<file path="src/rtl/controlador_barramento_pkg.sv">
// rtl/controlador_barramento_pkg.sv - shared message, FSM and MSI encodings for the bus controller
package ctrl_barramento_pkg;

    typedef enum logic [1:0] {
        INVALIDAR    = 2'b00,
        READ_MISS    = 2'b01,
        WRITE_MISS   = 2'b10,
        SEM_MENSAGEM = 2'b11
    } msg_t;

    typedef enum logic [2:0] {
        ST_IDLE  = 3'd0,
        ST_GRANT = 3'd1,
        ST_WB    = 3'd2,
        ST_SNOOP = 3'd3,
        ST_READ  = 3'd4,
        ST_DONE  = 3'd5
    } estado_t;

    typedef enum logic [1:0] {
        INVALIDO      = 2'b00,
        MODIFICADO    = 2'b01,
        COMPARTILHADO = 2'b10
    } msi_t;

endpackage

</file>
<file path="src/rtl/controlador_barramento_arbitro_rr.sv">
// rtl/controlador_barramento_arbitro_rr.sv - combinational round-robin pick starting after rr_ptr
module arbitro_rr #(
    parameter int N_PROC = 3
) (
    input  logic [N_PROC-1:0] req,
    input  logic [1:0]        rr_ptr,
    output logic [1:0]        winner,
    output logic              any_req
);

    // Two passes: indices above the pointer first, then wrap to the ones at or below it.
    always_comb begin
        winner  = 2'd0;
        any_req = 1'b0;
        for (int j = 0; j < N_PROC; j++) begin
            if (!any_req && req[j] && (j > int'(rr_ptr))) begin
                any_req = 1'b1;
                winner  = 2'(j);
            end
        end
        for (int j = 0; j < N_PROC; j++) begin
            if (!any_req && req[j] && (j <= int'(rr_ptr))) begin
                any_req = 1'b1;
                winner  = 2'(j);
            end
        end
    end

endmodule

</file>
<file path="src/rtl/controlador_barramento.sv">
// rtl/controlador_barramento.sv - shared-bus arbiter, snoop collector and main-memory controller
module controlador_barramento
    import ctrl_barramento_pkg::*;
#(
    parameter int N_PROC    = 3,
    parameter int ADDR_W    = 3,
    parameter int DATA_W    = 3,
    parameter int SNOOP_CYC = 2,
    parameter int MEM_LAT   = 2
) (
    input  logic                     clock,
    input  logic                     resetn,
    input  logic [N_PROC-1:0]        req,
    input  logic [2*N_PROC-1:0]      msg_in,
    input  logic [N_PROC-1:0]        wb_valid,
    input  logic [ADDR_W*N_PROC-1:0] wb_addr,
    input  logic [DATA_W*N_PROC-1:0] wb_data,
    input  logic [N_PROC-1:0]        rd_en,
    input  logic [ADDR_W*N_PROC-1:0] addr_in,
    input  logic [N_PROC-1:0]        snoop_wb,
    input  logic [DATA_W*N_PROC-1:0] snoop_data,
    output logic [N_PROC-1:0]        gnt,
    output logic                     bus_valid,
    output logic [1:0]               bus_msg,
    output logic [1:0]               bus_src,
    output logic [ADDR_W-1:0]        bus_addr,
    output logic [N_PROC-1:0]        done,
    output logic [DATA_W-1:0]        rd_data
);

    localparam int MEM_D = 2**ADDR_W;

    estado_t           state_q, state_d;
    logic [1:0]        win_q, win_d;
    logic [1:0]        msg_q, msg_d;
    logic              wbv_q, wbv_d;
    logic [ADDR_W-1:0] wba_q, wba_d;
    logic [DATA_W-1:0] wbd_q, wbd_d;
    logic              rden_q, rden_d;
    logic [ADDR_W-1:0] addr_q, addr_d;
    logic [3:0]        cnt_q, cnt_d;
    logic              fwd_q, fwd_d;
    logic [DATA_W-1:0] fwd_data_q, fwd_data_d;
    logic [1:0]        rr_ptr_q, rr_ptr_d;
    logic [DATA_W-1:0] rd_data_q, rd_data_d;
    logic [DATA_W-1:0] mem_q [MEM_D];
    logic [DATA_W-1:0] mem_d [MEM_D];

    logic [1:0]        arb_win;
    logic              arb_any;
    logic [1:0]        sel_msg;
    logic              sel_wbv;
    logic [ADDR_W-1:0] sel_wba;
    logic [DATA_W-1:0] sel_wbd;
    logic              sel_rden;
    logic [ADDR_W-1:0] sel_addr;
    logic              snp_hit;
    logic [DATA_W-1:0] snp_data;
    logic              snoop_last;
    logic              read_last;
    logic              fwd_now;

    arbitro_rr #(
        .N_PROC (N_PROC)
    ) u_arbitro (
        .req     (req),
        .rr_ptr  (rr_ptr_q),
        .winner  (arb_win),
        .any_req (arb_any)
    );

    always_comb begin
        sel_msg  = SEM_MENSAGEM;
        sel_wbv  = 1'b0;
        sel_wba  = '0;
        sel_wbd  = '0;
        sel_rden = 1'b0;
        sel_addr = '0;
        for (int j = 0; j < N_PROC; j++) begin
            if (arb_win == 2'(j)) begin
                sel_msg  = msg_in[2*j +: 2];
                sel_wbv  = wb_valid[j];
                sel_wba  = wb_addr[ADDR_W*j +: ADDR_W];
                sel_wbd  = wb_data[DATA_W*j +: DATA_W];
                sel_rden = rd_en[j];
                sel_addr = addr_in[ADDR_W*j +: ADDR_W];
            end
        end
    end

    // Descending scan so the lowest flushing index overrides; the winner's own flush is ignored.
    always_comb begin
        snp_hit  = 1'b0;
        snp_data = '0;
        for (int j = N_PROC-1; j >= 0; j--) begin
            if (snoop_wb[j] && (win_q != 2'(j))) begin
                snp_hit  = 1'b1;
                snp_data = snoop_data[DATA_W*j +: DATA_W];
            end
        end
    end

    assign snoop_last = (cnt_q == 4'(SNOOP_CYC-1));
    assign read_last  = (cnt_q == 4'(MEM_LAT-1));
    assign fwd_now    = fwd_q | snp_hit;

    always_ff @(posedge clock) begin
        if (!resetn) begin
            state_q    <= ST_IDLE;
            win_q      <= 2'd0;
            msg_q      <= SEM_MENSAGEM;
            wbv_q      <= 1'b0;
            wba_q      <= '0;
            wbd_q      <= '0;
            rden_q     <= 1'b0;
            addr_q     <= '0;
            cnt_q      <= 4'd0;
            fwd_q      <= 1'b0;
            fwd_data_q <= '0;
            rr_ptr_q   <= 2'(N_PROC-1);
            rd_data_q  <= '0;
            for (int i = 0; i < MEM_D; i++) begin
                mem_q[i] <= DATA_W'(i);
            end
        end else begin
            state_q    <= state_d;
            win_q      <= win_d;
            msg_q      <= msg_d;
            wbv_q      <= wbv_d;
            wba_q      <= wba_d;
            wbd_q      <= wbd_d;
            rden_q     <= rden_d;
            addr_q     <= addr_d;
            cnt_q      <= cnt_d;
            fwd_q      <= fwd_d;
            fwd_data_q <= fwd_data_d;
            rr_ptr_q   <= rr_ptr_d;
            rd_data_q  <= rd_data_d;
            for (int i = 0; i < MEM_D; i++) begin
                mem_q[i] <= mem_d[i];
            end
        end
    end

    always_comb begin
        state_d = state_q;
        unique case (state_q)
            ST_IDLE:  if (arb_any) state_d = ST_GRANT;
            ST_GRANT: state_d = wbv_q ? ST_WB : ST_SNOOP;
            ST_WB:    state_d = ST_SNOOP;
            ST_SNOOP: if (snoop_last) state_d = (rden_q && !fwd_now) ? ST_READ : ST_DONE;
            ST_READ:  if (read_last) state_d = ST_DONE;
            ST_DONE:  state_d = ST_IDLE;
            default:  state_d = ST_IDLE;
        endcase
    end

    always_comb begin
        win_d      = win_q;
        msg_d      = msg_q;
        wbv_d      = wbv_q;
        wba_d      = wba_q;
        wbd_d      = wbd_q;
        rden_d     = rden_q;
        addr_d     = addr_q;
        cnt_d      = cnt_q;
        fwd_d      = fwd_q;
        fwd_data_d = fwd_data_q;
        rr_ptr_d   = rr_ptr_q;
        rd_data_d  = rd_data_q;
        for (int i = 0; i < MEM_D; i++) begin
            mem_d[i] = mem_q[i];
        end
        unique case (state_q)
            ST_IDLE: begin
                cnt_d = 4'd0;
                fwd_d = 1'b0;
                if (arb_any) begin
                    win_d  = arb_win;
                    msg_d  = sel_msg;
                    wbv_d  = sel_wbv;
                    wba_d  = sel_wba;
                    wbd_d  = sel_wbd;
                    rden_d = sel_rden;
                    addr_d = sel_addr;
                end
            end
            ST_GRANT: cnt_d = 4'd0;
            ST_WB: begin
                cnt_d        = 4'd0;
                mem_d[wba_q] = wbd_q;
            end
            ST_SNOOP: begin
                if (snp_hit) begin
                    mem_d[addr_q] = snp_data;
                    fwd_d         = 1'b1;
                    fwd_data_d    = snp_data;
                end
                if (snoop_last) begin
                    cnt_d = 4'd0;
                    if (rden_q && fwd_now) rd_data_d = fwd_data_d;
                end else begin
                    cnt_d = cnt_q + 4'd1;
                end
            end
            ST_READ: begin
                if (read_last) begin
                    cnt_d     = 4'd0;
                    rd_data_d = mem_q[addr_q];
                end else begin
                    cnt_d = cnt_q + 4'd1;
                end
            end
            ST_DONE: rr_ptr_d = win_q;
            default: cnt_d = 4'd0;
        endcase
    end

    always_comb begin
        gnt       = '0;
        done      = '0;
        bus_valid = (state_q == ST_GRANT);
        bus_msg   = (state_q == ST_GRANT) ? msg_q : SEM_MENSAGEM;
        bus_src   = (state_q != ST_IDLE) ? win_q : 2'd0;
        bus_addr  = (state_q != ST_IDLE) ? addr_q : '0;
        rd_data   = rd_data_q;
        for (int j = 0; j < N_PROC; j++) begin
            gnt[j]  = (state_q != ST_IDLE) && (win_q == 2'(j));
            done[j] = (state_q == ST_DONE) && (win_q == 2'(j));
        end
    end

endmodule

</file>
<file path="config.mk">
export PLATFORM = ihp-sg13g2
export DESIGN_NAME = controlador_barramento
export DESIGN_NICKNAME = d
export VERILOG_FILES = /design/src/rtl/controlador_barramento_pkg.sv /design/src/rtl/controlador_barramento_arbitro_rr.sv /design/src/rtl/controlador_barramento.sv
export SDC_FILE = /design/constraint.sdc
export NUM_CORES = 1
export LEC_CHECK = 0
export ABC_AREA = 0
export BUFFER_PORTS_ARGS = -buffer_cell sg13g2_buf_4
export CORE_UTILIZATION = 26
export DETAILED_ROUTE_END_ITERATION = 12
export HOLD_SLACK_MARGIN = 0.12
export MAX_ROUTING_LAYER = Metal4
export PLACE_DENSITY_LB_ADDON = 0.1
export SYNTH_ARGS = -nofsm -noshare
export SYNTH_HDL_FRONTEND = slang
export SYNTH_SLANG_ARGS = --single-unit
</file>
<file path="constraint.sdc">
create_clock -name clock -period 1.5 [get_ports clock]
set_input_delay 0.15 -clock clock [delete_from_list [all_inputs] [get_ports clock]]
set_output_delay 0.15 -clock clock [all_outputs]
set_load 0.03 [all_outputs]
</file>
==> impl_metrics.yaml, run 1 <==
route:
  route.vias.total: 3783
  postRouteAntennaNets: 0
  dr.pass1.iters: 4
  initialDrtViolationCount: 179
  viasPerCell: 5.87
  postRouteWirelength_mm: 17.6
  route.detailed.wl_per_inst_um: 27.3
  detail_route.drc_violations: 0
placed_design:
  portBuffers: 72
  place.gp.congestion: 0.709
  post_dp_cell_area_um2: 8140
  place_hpwl_mm: 14.2
  pre_cts_ws_ns: 0.104
timing:
  min_period_over_period_pct: 91.9
  final.setup_skew_ns: 0.00404
  report.final.slew_viol_count: 0
  finalHoldViolations: 0
  setup_tns_ns: 0
  minimum_setup_slack_in_the_final_design_ns: 0.122
  max_fanout_violation_count: 1
  slew_headroom_pct: 85.1
  final.min_clock_period_ns: 1.38
  worst_pin_slew_ns: 0.374
  max_freq_mhz: 725
  setup-violations-final: 0
  rsz0062_at_grt: "false"
worst_setup_path:
  timing.critical_path.cells: "nor2b_1 -> o21ai_1 -> and2_2 -> buf_1 -> a22oi_1 -> dlygate4sd3_1 -> a21oi_1"
  critical_path_arrival_ns: 1.55
  critPathKind: "reg2reg"
  slowest_delay_ns: 0.40
  crit_path_end_kind: "register"
  crit_slowest_cell: "sg13g2_dlygate4sd3_1"
  worstPathRequired_ns: 1.67
  setup.worst_path.start_class: "register"
  critical_path.max_fanout: 8
yosys:
  ys_ff_latch: 58
  post-synth-top-area-fraction_pct: 41.8
  synth.area.top_cells: "sg13g2_dfrbpq_1 42%, sg13g2_a21oi_1 7.9%, sg13g2_o21ai_1 6.9%"
  synthFlopType: "sg13g2_dfrbpq_1"
  synth_largest_area_cell: "sg13g2_dfrbpq_1"
  yosys.cell_count.top_type: "sg13g2_a21oi_1"
  netlist-cell-type-count: 32
  mean_instance_size_in_the_synthesized_netlist_um2: 14.6
  yosys_warnings: 1
  post_synth_instance_area_um2: 6790
  ys_top_cells_by_count: "59 x sg13g2_a21oi_1, 58 x sg13g2_dfrbpq_1, 52 x sg13g2_o21ai_1"
  cell_count_after_synthesis: 465
  seq_area_frac_synth_pct: 41.8
worst_hold_path:
  worstHoldPathType: "in2reg"
finish:
  fillCellCount: 1654
  antennaDiodeCount: 0
  finalInstanceArea_um2: 9460
  syn2layout_area_growth_pct: 39.2
  layout.nets: 697
  post_route_cells_drive_above_1_share_pct: 16.6
clock_network:
  clockRootBuffer: "sg13g2_buf_8"
  clock_tree.buffer_depth: 2
  cts.htree.levels: 4
  numCtsBuffers: 17
  cts_tree: "done"
  numClockSinks: 58
  clock_latency_on_the_worst_skew_pair_ns: 0.30
  clk_transition_reported_paths_ns: 0.03
global_routing:
  global_route_total_overflow: 0
  first_pass_grt_wire_length_mm: 27.3
  initial_antenna_violation_count: 0
  gr-usage-all-layers_pct: 8.79
  vias_in_the_first_global_route: 4084
  largest_net_degree_at_the_start_of_global_routing: 17
die:
  die_height_um: 197
  die-area_um2: 38700
  row_count: 42
  core_area_um2: 25600
  die-width_um: 197
  taps: 0
  floorplan.initialDensity_pct: 26.5
  io_pins: 73
power:
  power.static_leakage_nw: 1070
  vdd_drop_max_mv: 8.74
  power_density_nw_per_um2: 534
job:
  max_cap_violations: 0
outcome:
  outcome: "finished with violations"
  violated_checks: "max-fanout violations"
layout make-up:
| type | count | area, µm² | area share (%) |
|---|---|---|---|
| sequential | 58 | 2840 | 30.0 |
| tie | 58 | 421 | 4.45 |
| clock buffer | 17 | 749 | 7.92 |
| timing repair buffer | 142 | 1860 | 19.7 |
| multi-input combinational | 351 | 3480 | 36.8 |
| inverter | 13 | 70.8 | 0.748 |
| clock inverter | 6 | 32.7 | 0.345 |
where the power goes:
| part | total (mW) | internal, mW | switching [mW] |
|---|---|---|---|
| Combinational | 0.630 | 0.307 | 0.323 |
| Clock | 2.21 | 1.60 | 0.606 |
| Sequential | 2.21 | 2.15 | 0.0606 |
| Total | 5.06 | 4.07 | 0.989 |
worst paths after layout:
kind,start,endpoint,slack [ns],depth (start not counted)
max,rr_ptr_q[0],wbv_q,0.12,7
min,addr_in[5],register,0.14,3
max reg2reg,rr_ptr_q[0],wbv_q,0.12,7
min reg2reg,mem_q[7][1],mem_q[7][1],0.29,2
state kept, by name (all words and copies together), names as in the netlist, named ones only:
signal,count
msg_q,2
rden_q,1
wba_q,3
win_q,2
mem_q,24
addr_q,3
cnt_q,4
wbd_q,3
wbv_q,1
state_q,3
rd_data,3
fwd_data_q,3
fwd_q,1
rr_ptr_q,2
cells by family (layout without fill, tap and decap cells):
kind of cell,count (synthesis),after routing,share of synthesized area [%]
AND/OR/NAND/NOR,182,182,22.9
buffers and inverters,55,178,7.05
other,1,58,0.107
AO/OA/AOI/OAI,156,156,22.9
flip-flops,58,58,41.8
multiplexers,13,13,5.23
cell usage in the layout, fill, tap and decap left out, types with 15 or more instances in the layout:
cell and count:
sg13g2_buf_1 31, sg13g2_dlygate4sd3_1 31, sg13g2_buf_16 16, sg13g2_a22oi_1 26
sg13g2_nor2b_1 17, sg13g2_nand2b_1 16, sg13g2_nand3_1 15, sg13g2_buf_4 72
sg13g2_dfrbpq_1 58, sg13g2_and2_1 15, sg13g2_a21oi_1 59, sg13g2_nand2_1 48
sg13g2_nor2_1 39, sg13g2_o21ai_1 52, sg13g2_inv_1 19, sg13g2_tiehi 58
timing repair:
action,CTS,global route
hold endpoints to repair,19,0
pin swaps,0,1
endpoints found under the setup margin,6,13
cloned,0,0
resized for setup,1,5
hold buffers,31,0
setup buffers,0,1
critical path: cells and delay by family, from the launching register on:
kind / cells / cell delay (ns)
buffers and inverters: 2 / 0.55
flip-flops: 1 / 0.23
AND/OR/NAND/NOR: 2 / 0.25
AO/OA/AOI/OAI: 3 / 0.23
routing by layer:
metal | vias to the layer above | GRT usage [%] | wire, µm
Metal2 | 1740 | 14.6 | 8770
Metal1 | 1997 | - | -
Metal5 | - | - | 0
Metal3 | 46 | 11.1 | 8650
Metal4 | 0 | 0 | 211
metrics by stage:
| stage | utilization, % | total power, mW | hold WS [ns] | instances |
|---|---|---|---|---|
| 2_1_floorplan | - | 2.58 | 0.263 | 522 |
| 3_3_place_gp | 31.8 | 2.80 | 0.294 | 590 |
| 3_5_place_dp | 31.8 | 2.80 | 0.293 | 590 |
| 4_1_cts | 36.9 | 5.10 | 0.138 | 644 |
| 5_1_grt | 36.9 | 5.25 | 0.148 | 645 |
| 6_report | 36.9 | 5.06 | 0.145 | 645 |
No activity file was read; power rests on OpenSTA's default activity.
==> run 2, diff against run 1 <==
==> constraint.sdc (replaced) <==
create_clock -name clock -period 1.3 [get_ports clock]
set_input_delay 0.13 -clock clock [delete_from_list [all_inputs] [get_ports clock]]
set_output_delay 0.13 -clock clock [all_outputs]
set_load 0.03 [all_outputs]
==> run 2 against run 1 <==
Net effect: the run still ends with max-fanout violations unresolved; register-to-register slack got worse by 0.10 ns; sequential cell count unchanged; routed wire length increased by 4.4%; global-route usage increased by 0.32 points; via count increased by 5.3%; total power increased by 17%; clock power increased by 15%; first-iteration DRC count increased by 29%; critical path type unchanged; highest routed layer unchanged.
==> impl_metrics.yaml, run 2 (synthesis results as in run 1) <==
finish:
  layout.cells.most_common_list: "75 x sg13g2_buf_4, 59 x sg13g2_buf_1, 58 x sg13g2_tiehi, 55 x sg13g2_a21oi_1, 54 x sg13g2_dfrbpq_1"
  largest_register_ff_count: 24
  syn2layout_area_growth_pct: 46.5
  post_route_cells_drive_above_1_share_pct: 19.6
  stdcell_count: 690
  layout.nets: 742
  fillCellCount: 1656
  max_flop_register: "mem_q"
  layout_commonest_cell: "sg13g2_buf_4"
  layout_top_registers: "mem_q: 24 flops, cnt_q: 4 flops"
  antennaDiodeCount: 0
route:
  viasPerCell: 5.77
  route.detailed.wl_per_inst_um: 26.7
  initialDrtViolationCount: 231
  route.vias.total: 3984
  postRouteWirelength_mm: 18.4
  detail_route.drc_violations: 0
  dr.pass1.iters: 4
  postRouteAntennaNets: 0
placed_design:
  place.gp.congestion: 0.713
  post-place-cells: 624
  portBuffers: 72
  place_hpwl_mm: 14.6
clock_network:
  clock_tree.buffer_depth: 2
  cts.htree.levels: 4
  clk_transition_reported_paths_ns: 0.03
  numClockSinks: 58
  clockRootBuffer: "sg13g2_buf_8"
  cts_tree: "done"
  numCtsBuffers: 17
  clock_latency_on_the_worst_skew_pair_ns: 0.30
outcome:
  violated_checks: "max-fanout violations"
  outcome: "finished with violations"
global_routing:
  vias_in_the_first_global_route: 4197
  largest_net_degree_at_the_start_of_global_routing: 17
  gr-usage-all-layers_pct: 9.12
  global_route_total_overflow: 0
  first_pass_grt_wire_length_mm: 28.4
  initial_antenna_violation_count: 0
power:
  totalPowerFinal_mw: 5.91
  power.static_leakage_nw: 1040
  vdd_drop_max_mv: 6.40
  power_density_nw_per_um2: 594
die:
  floorplan.initialDensity_pct: 26.5
  die-width_um: 197
  die_height_um: 197
  io_pins: 73
  taps: 0
  core_area_um2: 25600
  row_count: 42
  die-area_um2: 38700
timing:
  max_freq_mhz: 782
  setup-violations-final: 0
  rsz0062_at_grt: "true"
  finalHoldViolations: 0
  report.final.slew_viol_count: 0
  slew_headroom_pct: 88.3
  worst_pin_slew_ns: 0.293
  final.setup_skew_ns: 0.0115
  final.min_clock_period_ns: 1.28
  max_fanout_violation_count: 1
  setup_tns_ns: 0
  min_period_over_period_pct: 98.3
worst_setup_path:
  path_buf_inv: 3
  timing.critical_path.cells: "buf_1 -> a21oi_1 -> a21o_1 -> buf_1 -> a221oi_1 -> buf_2 -> a21o_1 -> nand3_1"
  cp_top_family: "compound AO/OA/AOI/OAI gates"
  crit_path_start: "win_q[1]"
  r2r_start: "win_q[1]"
  crit_path_end_kind: "register"
  worstPathRequired_ns: 1.44
  critPathKind: "reg2reg"
  critical_path.max_fanout: 6
  slowest_delay_ns: 0.20
  critical_path_arrival_ns: 1.42
  setup.worst_path.start_class: "register"
  crit_slowest_cell: "sg13g2_dfrbpq_2"
job:
  max_cap_violations: 0
worst_hold_path:
  min_from: "addr_in[4]"
  worstHoldPathType: "in2reg"
## run 2: path summary, 6_finish.rpt
check,endpoint,slack (ns),depth (start not counted)
worst max-delay path,rd_data[2],0.02,8
worst min-delay path,register,0.13,3
worst max register to register,rd_data[2],0.02,8
worst min register to register,mem_q[7][1],0.31,2
## run 2: through the flow
step	hold slack, ns	instance area, µm²	worst slack (ns)	utilization, %
finish	0.128	9960	0.0218	38.9
global placement	0.288	8420	0.00913	32.9
global route	0.147	9960	-0.0554	38.9
floorplan	0.263	7210	0.103	-
CTS	0.120	9800	0.00288	38.3
detailed placement	0.304	8430	-0.0322	32.9
## run 2: metal layers
| metal | wire length (µm) | GRT usage (%) |
|---|---|---|
| Metal3 | 8930 | 11.4 |
| Metal5 | 0 | - |
| Metal4 | 415 | 0.138 |
| Metal2 | 9050 | 15.1 |
## run 2: worst register-to-register path, stage by stage, from the launching register on
cell and delay (ns):
sg13g2_dfrbpq_2 0.20, sg13g2_buf_1 0.08, sg13g2_a21oi_1 0.06, sg13g2_a21o_1 0.14, sg13g2_buf_1 0.09, sg13g2_a221oi_1 0.15, sg13g2_buf_2 0.16, sg13g2_a21o_1 0.13
sg13g2_nand3_1 0.12
## run 2: power by group
group          internal (mW)  switching (mW)
Clock                   1.85           0.692
Combinational          0.410           0.400
Sequential              2.49          0.0684
## run 2: what timing repair did
item                                   4_1_cts  5_1_grt
endpoints found under the hold margin       19        0
resized for setup                           10       20
setup endpoints to repair                   21       34
hold buffers                                33        0
pin swaps                                    1       16
setup buffers                                2        8
## run 2: final cells by class
type | instances | area [µm²] | area share (%)
multi-input cells | 351 | 3520 | 35.3
flip-flops and latches | 58 | 2850 | 28.6
repair buffers | 187 | 2310 | 23.2
clock buffers | 17 | 749 | 7.53
tie cells | 58 | 421 | 4.23
inverters | 13 | 78.0 | 0.784
clock inverters | 6 | 32.7 | 0.328
==> run 3, diff against run 2 <==
--- a/config.mk
+++ b/config.mk
@@ -8,6 +8,7 @@
 export ABC_AREA = 0
 export BUFFER_PORTS_ARGS = -buffer_cell sg13g2_buf_4
 export CORE_UTILIZATION = 26
+export CTS_BUF_LIST = sg13g2_buf_16
 export DETAILED_ROUTE_END_ITERATION = 12
 export HOLD_SLACK_MARGIN = 0.12
 export MAX_ROUTING_LAYER = Metal4
==> run 3 against run 2 <==
Net effect: die area is the same; sequential share of layout area is 0.92 points higher; maximum frequency rose by 0.38%; hold slack better by 0.014 ns; sequential cell count did not move; largest power group is now clock; the run still ends with max-fanout violations unresolved; routed wire length shrank 2.6%; non-clock buffer count fell by 16; sequential power about the same.
==> impl_metrics.yaml, run 3 (synthesis results as in run 1) <==
route:
  postRouteAntennaNets: 0
  routed-wl-metal3_mm: 8.94
  viasPerCell: 5.78
  route.vias.total: 3894
  initialDrtViolationCount: 226
  postRouteWirelength_mm: 17.9
  detail_route.drc_violations: 0
  wl_metal2_mm: 8.53
  dr_wl_metal4_um: 451
  dr.pass1.iters: 4
  route.detailed.wl_per_inst_um: 26.6
die:
  floorplan.initialDensity_pct: 26.5
  taps: 0
  die-area_um2: 38700
  io_pins: 73
  core_area_um2: 25600
  die-width_um: 197
  die_height_um: 197
  row_count: 42
worst_setup_path:
  rr_endpoint: "rd_data[2]"
  critical_path_arrival_ns: 1.34
  ff2ff_setup_slack_ns: 0.03
  r2r_cells: 7
  critical_path.max_fanout: 8
  r2r_start: "win_q[1]"
  worstPathRequired_ns: 1.37
  crit_path_end_kind: "register"
  setup.worst_path.start_class: "register"
  critPathKind: "reg2reg"
global_routing:
  global_route_total_overflow: 0
  first_pass_grt_wire_length_mm: 27.5
  largest_net_degree_at_the_start_of_global_routing: 17
  vias_in_the_first_global_route: 4095
  initial_antenna_violation_count: 0
  gr-usage-all-layers_pct: 8.92
timing:
  report.final.slew_viol_count: 0
  rsz0062_at_grt: "true"
  final.min_clock_period_ns: 1.27
  min_period_over_period_pct: 97.9
  max_fanout_violation_count: 1
  worst_pin_slew_ns: 0.294
  finalHoldViolations: 0
  finalHoldWorstSlack_ns: 0.142
  slew_headroom_pct: 88.3
  final.setup_skew_ns: 0.00303
  setup-violations-final: 0
  max_freq_mhz: 785
finish:
  antennaDiodeCount: 0
  post_route_cells_drive_above_1_share_pct: 20.3
  max_flop_register: "mem_q"
  layout.nets: 726
  layout.cells.most_common_list: "74 x sg13g2_buf_4, 64 x sg13g2_buf_1, 58 x sg13g2_tiehi, 55 x sg13g2_dfrbpq_1"
  layout_top_registers: "mem_q: 24 flops, cnt_q: 4 flops"
  largest_register_ff_count: 24
  finalInstanceArea_um2: 9640
  fillCellCount: 1691
  layout_commonest_cell: "sg13g2_buf_4"
  syn2layout_area_growth_pct: 41.9
clock_network:
  clock_tree.buffer_depth: 2
  numCtsBuffers: 17
  numClockSinks: 58
  cts_tree: "done"
  clockRootBuffer: "sg13g2_buf_16"
  clock_latency_on_the_worst_skew_pair_ns: 0.22
  clk_transition_reported_paths_ns: 0.02
  cts.htree.levels: 4
power:
  vdd_drop_max_mv: 10.8
  power.static_leakage_nw: 1050
  totalPowerFinal_mw: 5.91
  power_density_nw_per_um2: 613
worst_hold_path:
  min_from: "wb_addr[7]"
  worstHoldPathType: "in2reg"
  min_delay_worst_endpoint: "wba_q[1]"
  worstHoldPathCells: 3
placed_design:
  place_hpwl_mm: 14.6
  place.gp.congestion: 0.713
  post_dp_cell_area_um2: 8430
  portBuffers: 72
outcome:
  outcome: "finished with violations"
  violated_checks: "max-fanout violations"
job:
  max_cap_violations: 0
==> run 3: area by class of cell <==
class / count / area, µm² / area share [%]
Sequential cell: 58 / 2850 / 29.5
Tie cell: 58 / 421 / 4.37
Clock inverter: 6 / 32.7 / 0.339
Clock buffer: 17 / 771 / 8.00
Inverter: 13 / 76.2 / 0.791
Multi-Input combinational cell: 351 / 3530 / 36.6
Timing Repair Buffer: 171 / 1960 / 20.3
==> run 3: worst max-delay path, stage by stage, from the launching register on <==
cell and delay [ns]:
sg13g2_dfrbpq_2 0.20, sg13g2_mux2_1 0.14, sg13g2_o21ai_1 0.09, sg13g2_a21o_1 0.14, sg13g2_buf_8 0.09, sg13g2_a221oi_1 0.21
sg13g2_nand3b_1 0.12, sg13g2_nand3_1 0.13
==> run 3: worst max path at each step <==
stage | startpoint | endpoint | slack [ns] | depth (start not counted)
after floorplan | state_q[0] | bus_msg[0] | 0.10 | 5
after global placement | win_q[1] | rd_data[2] | 0.009 | 6
after detailed placement | win_q[1] | rd_data[2] | -0.03 | 6
after CTS | state_q[2] | done[1] | 0.001 | 5
after global routing | win_q[1] | rd_data[2] | -0.06 | 7
final | win_q[1] | rd_data[2] | 0.03 | 7
==> run 3: repair_timing <==
action | 4_1_cts | 5_1_grt
pin swaps | 1 | 22
hold buffers | 11 | 0
setup buffers | 0 | 16
endpoints found under the setup margin | 18 | 41
endpoints found under the hold margin | 9 | 0
resized for setup | 6 | 20
==> run 3: power by group <==
| part | switching (mW) | total (mW) | internal [mW] |
|---|---|---|---|
| combinational | 0.393 | 0.761 | 0.368 |
| sequential | 0.0676 | 2.56 | 2.49 |
| clock | 0.696 | 2.59 | 1.89 |
==> run 3: metrics by stage <==
step / utilization [%] / instances / setup TNS (ns) / worst slack [ns]
2_1_floorplan: - / 522 / 0 / 0.103
3_3_place_gp: 32.9 / 623 / 0 / 0.00913
3_5_place_dp: 32.9 / 624 / -0.0789 / -0.0322
4_1_cts: 36.9 / 658 / 0 / 0.00122
5_1_grt: 37.6 / 674 / -0.310 / -0.0645
6_report: 37.6 / 674 / 0 / 0.0267
==> run 3: metal layers <==
layer	vias up	part of all wire [%]	global-route usage, %
Metal3	81	50	11.4
Metal4	0	2.5	0.138
Metal2	1757	48	14.5
Metal1	2056	-	-
Metal5	-	0	-
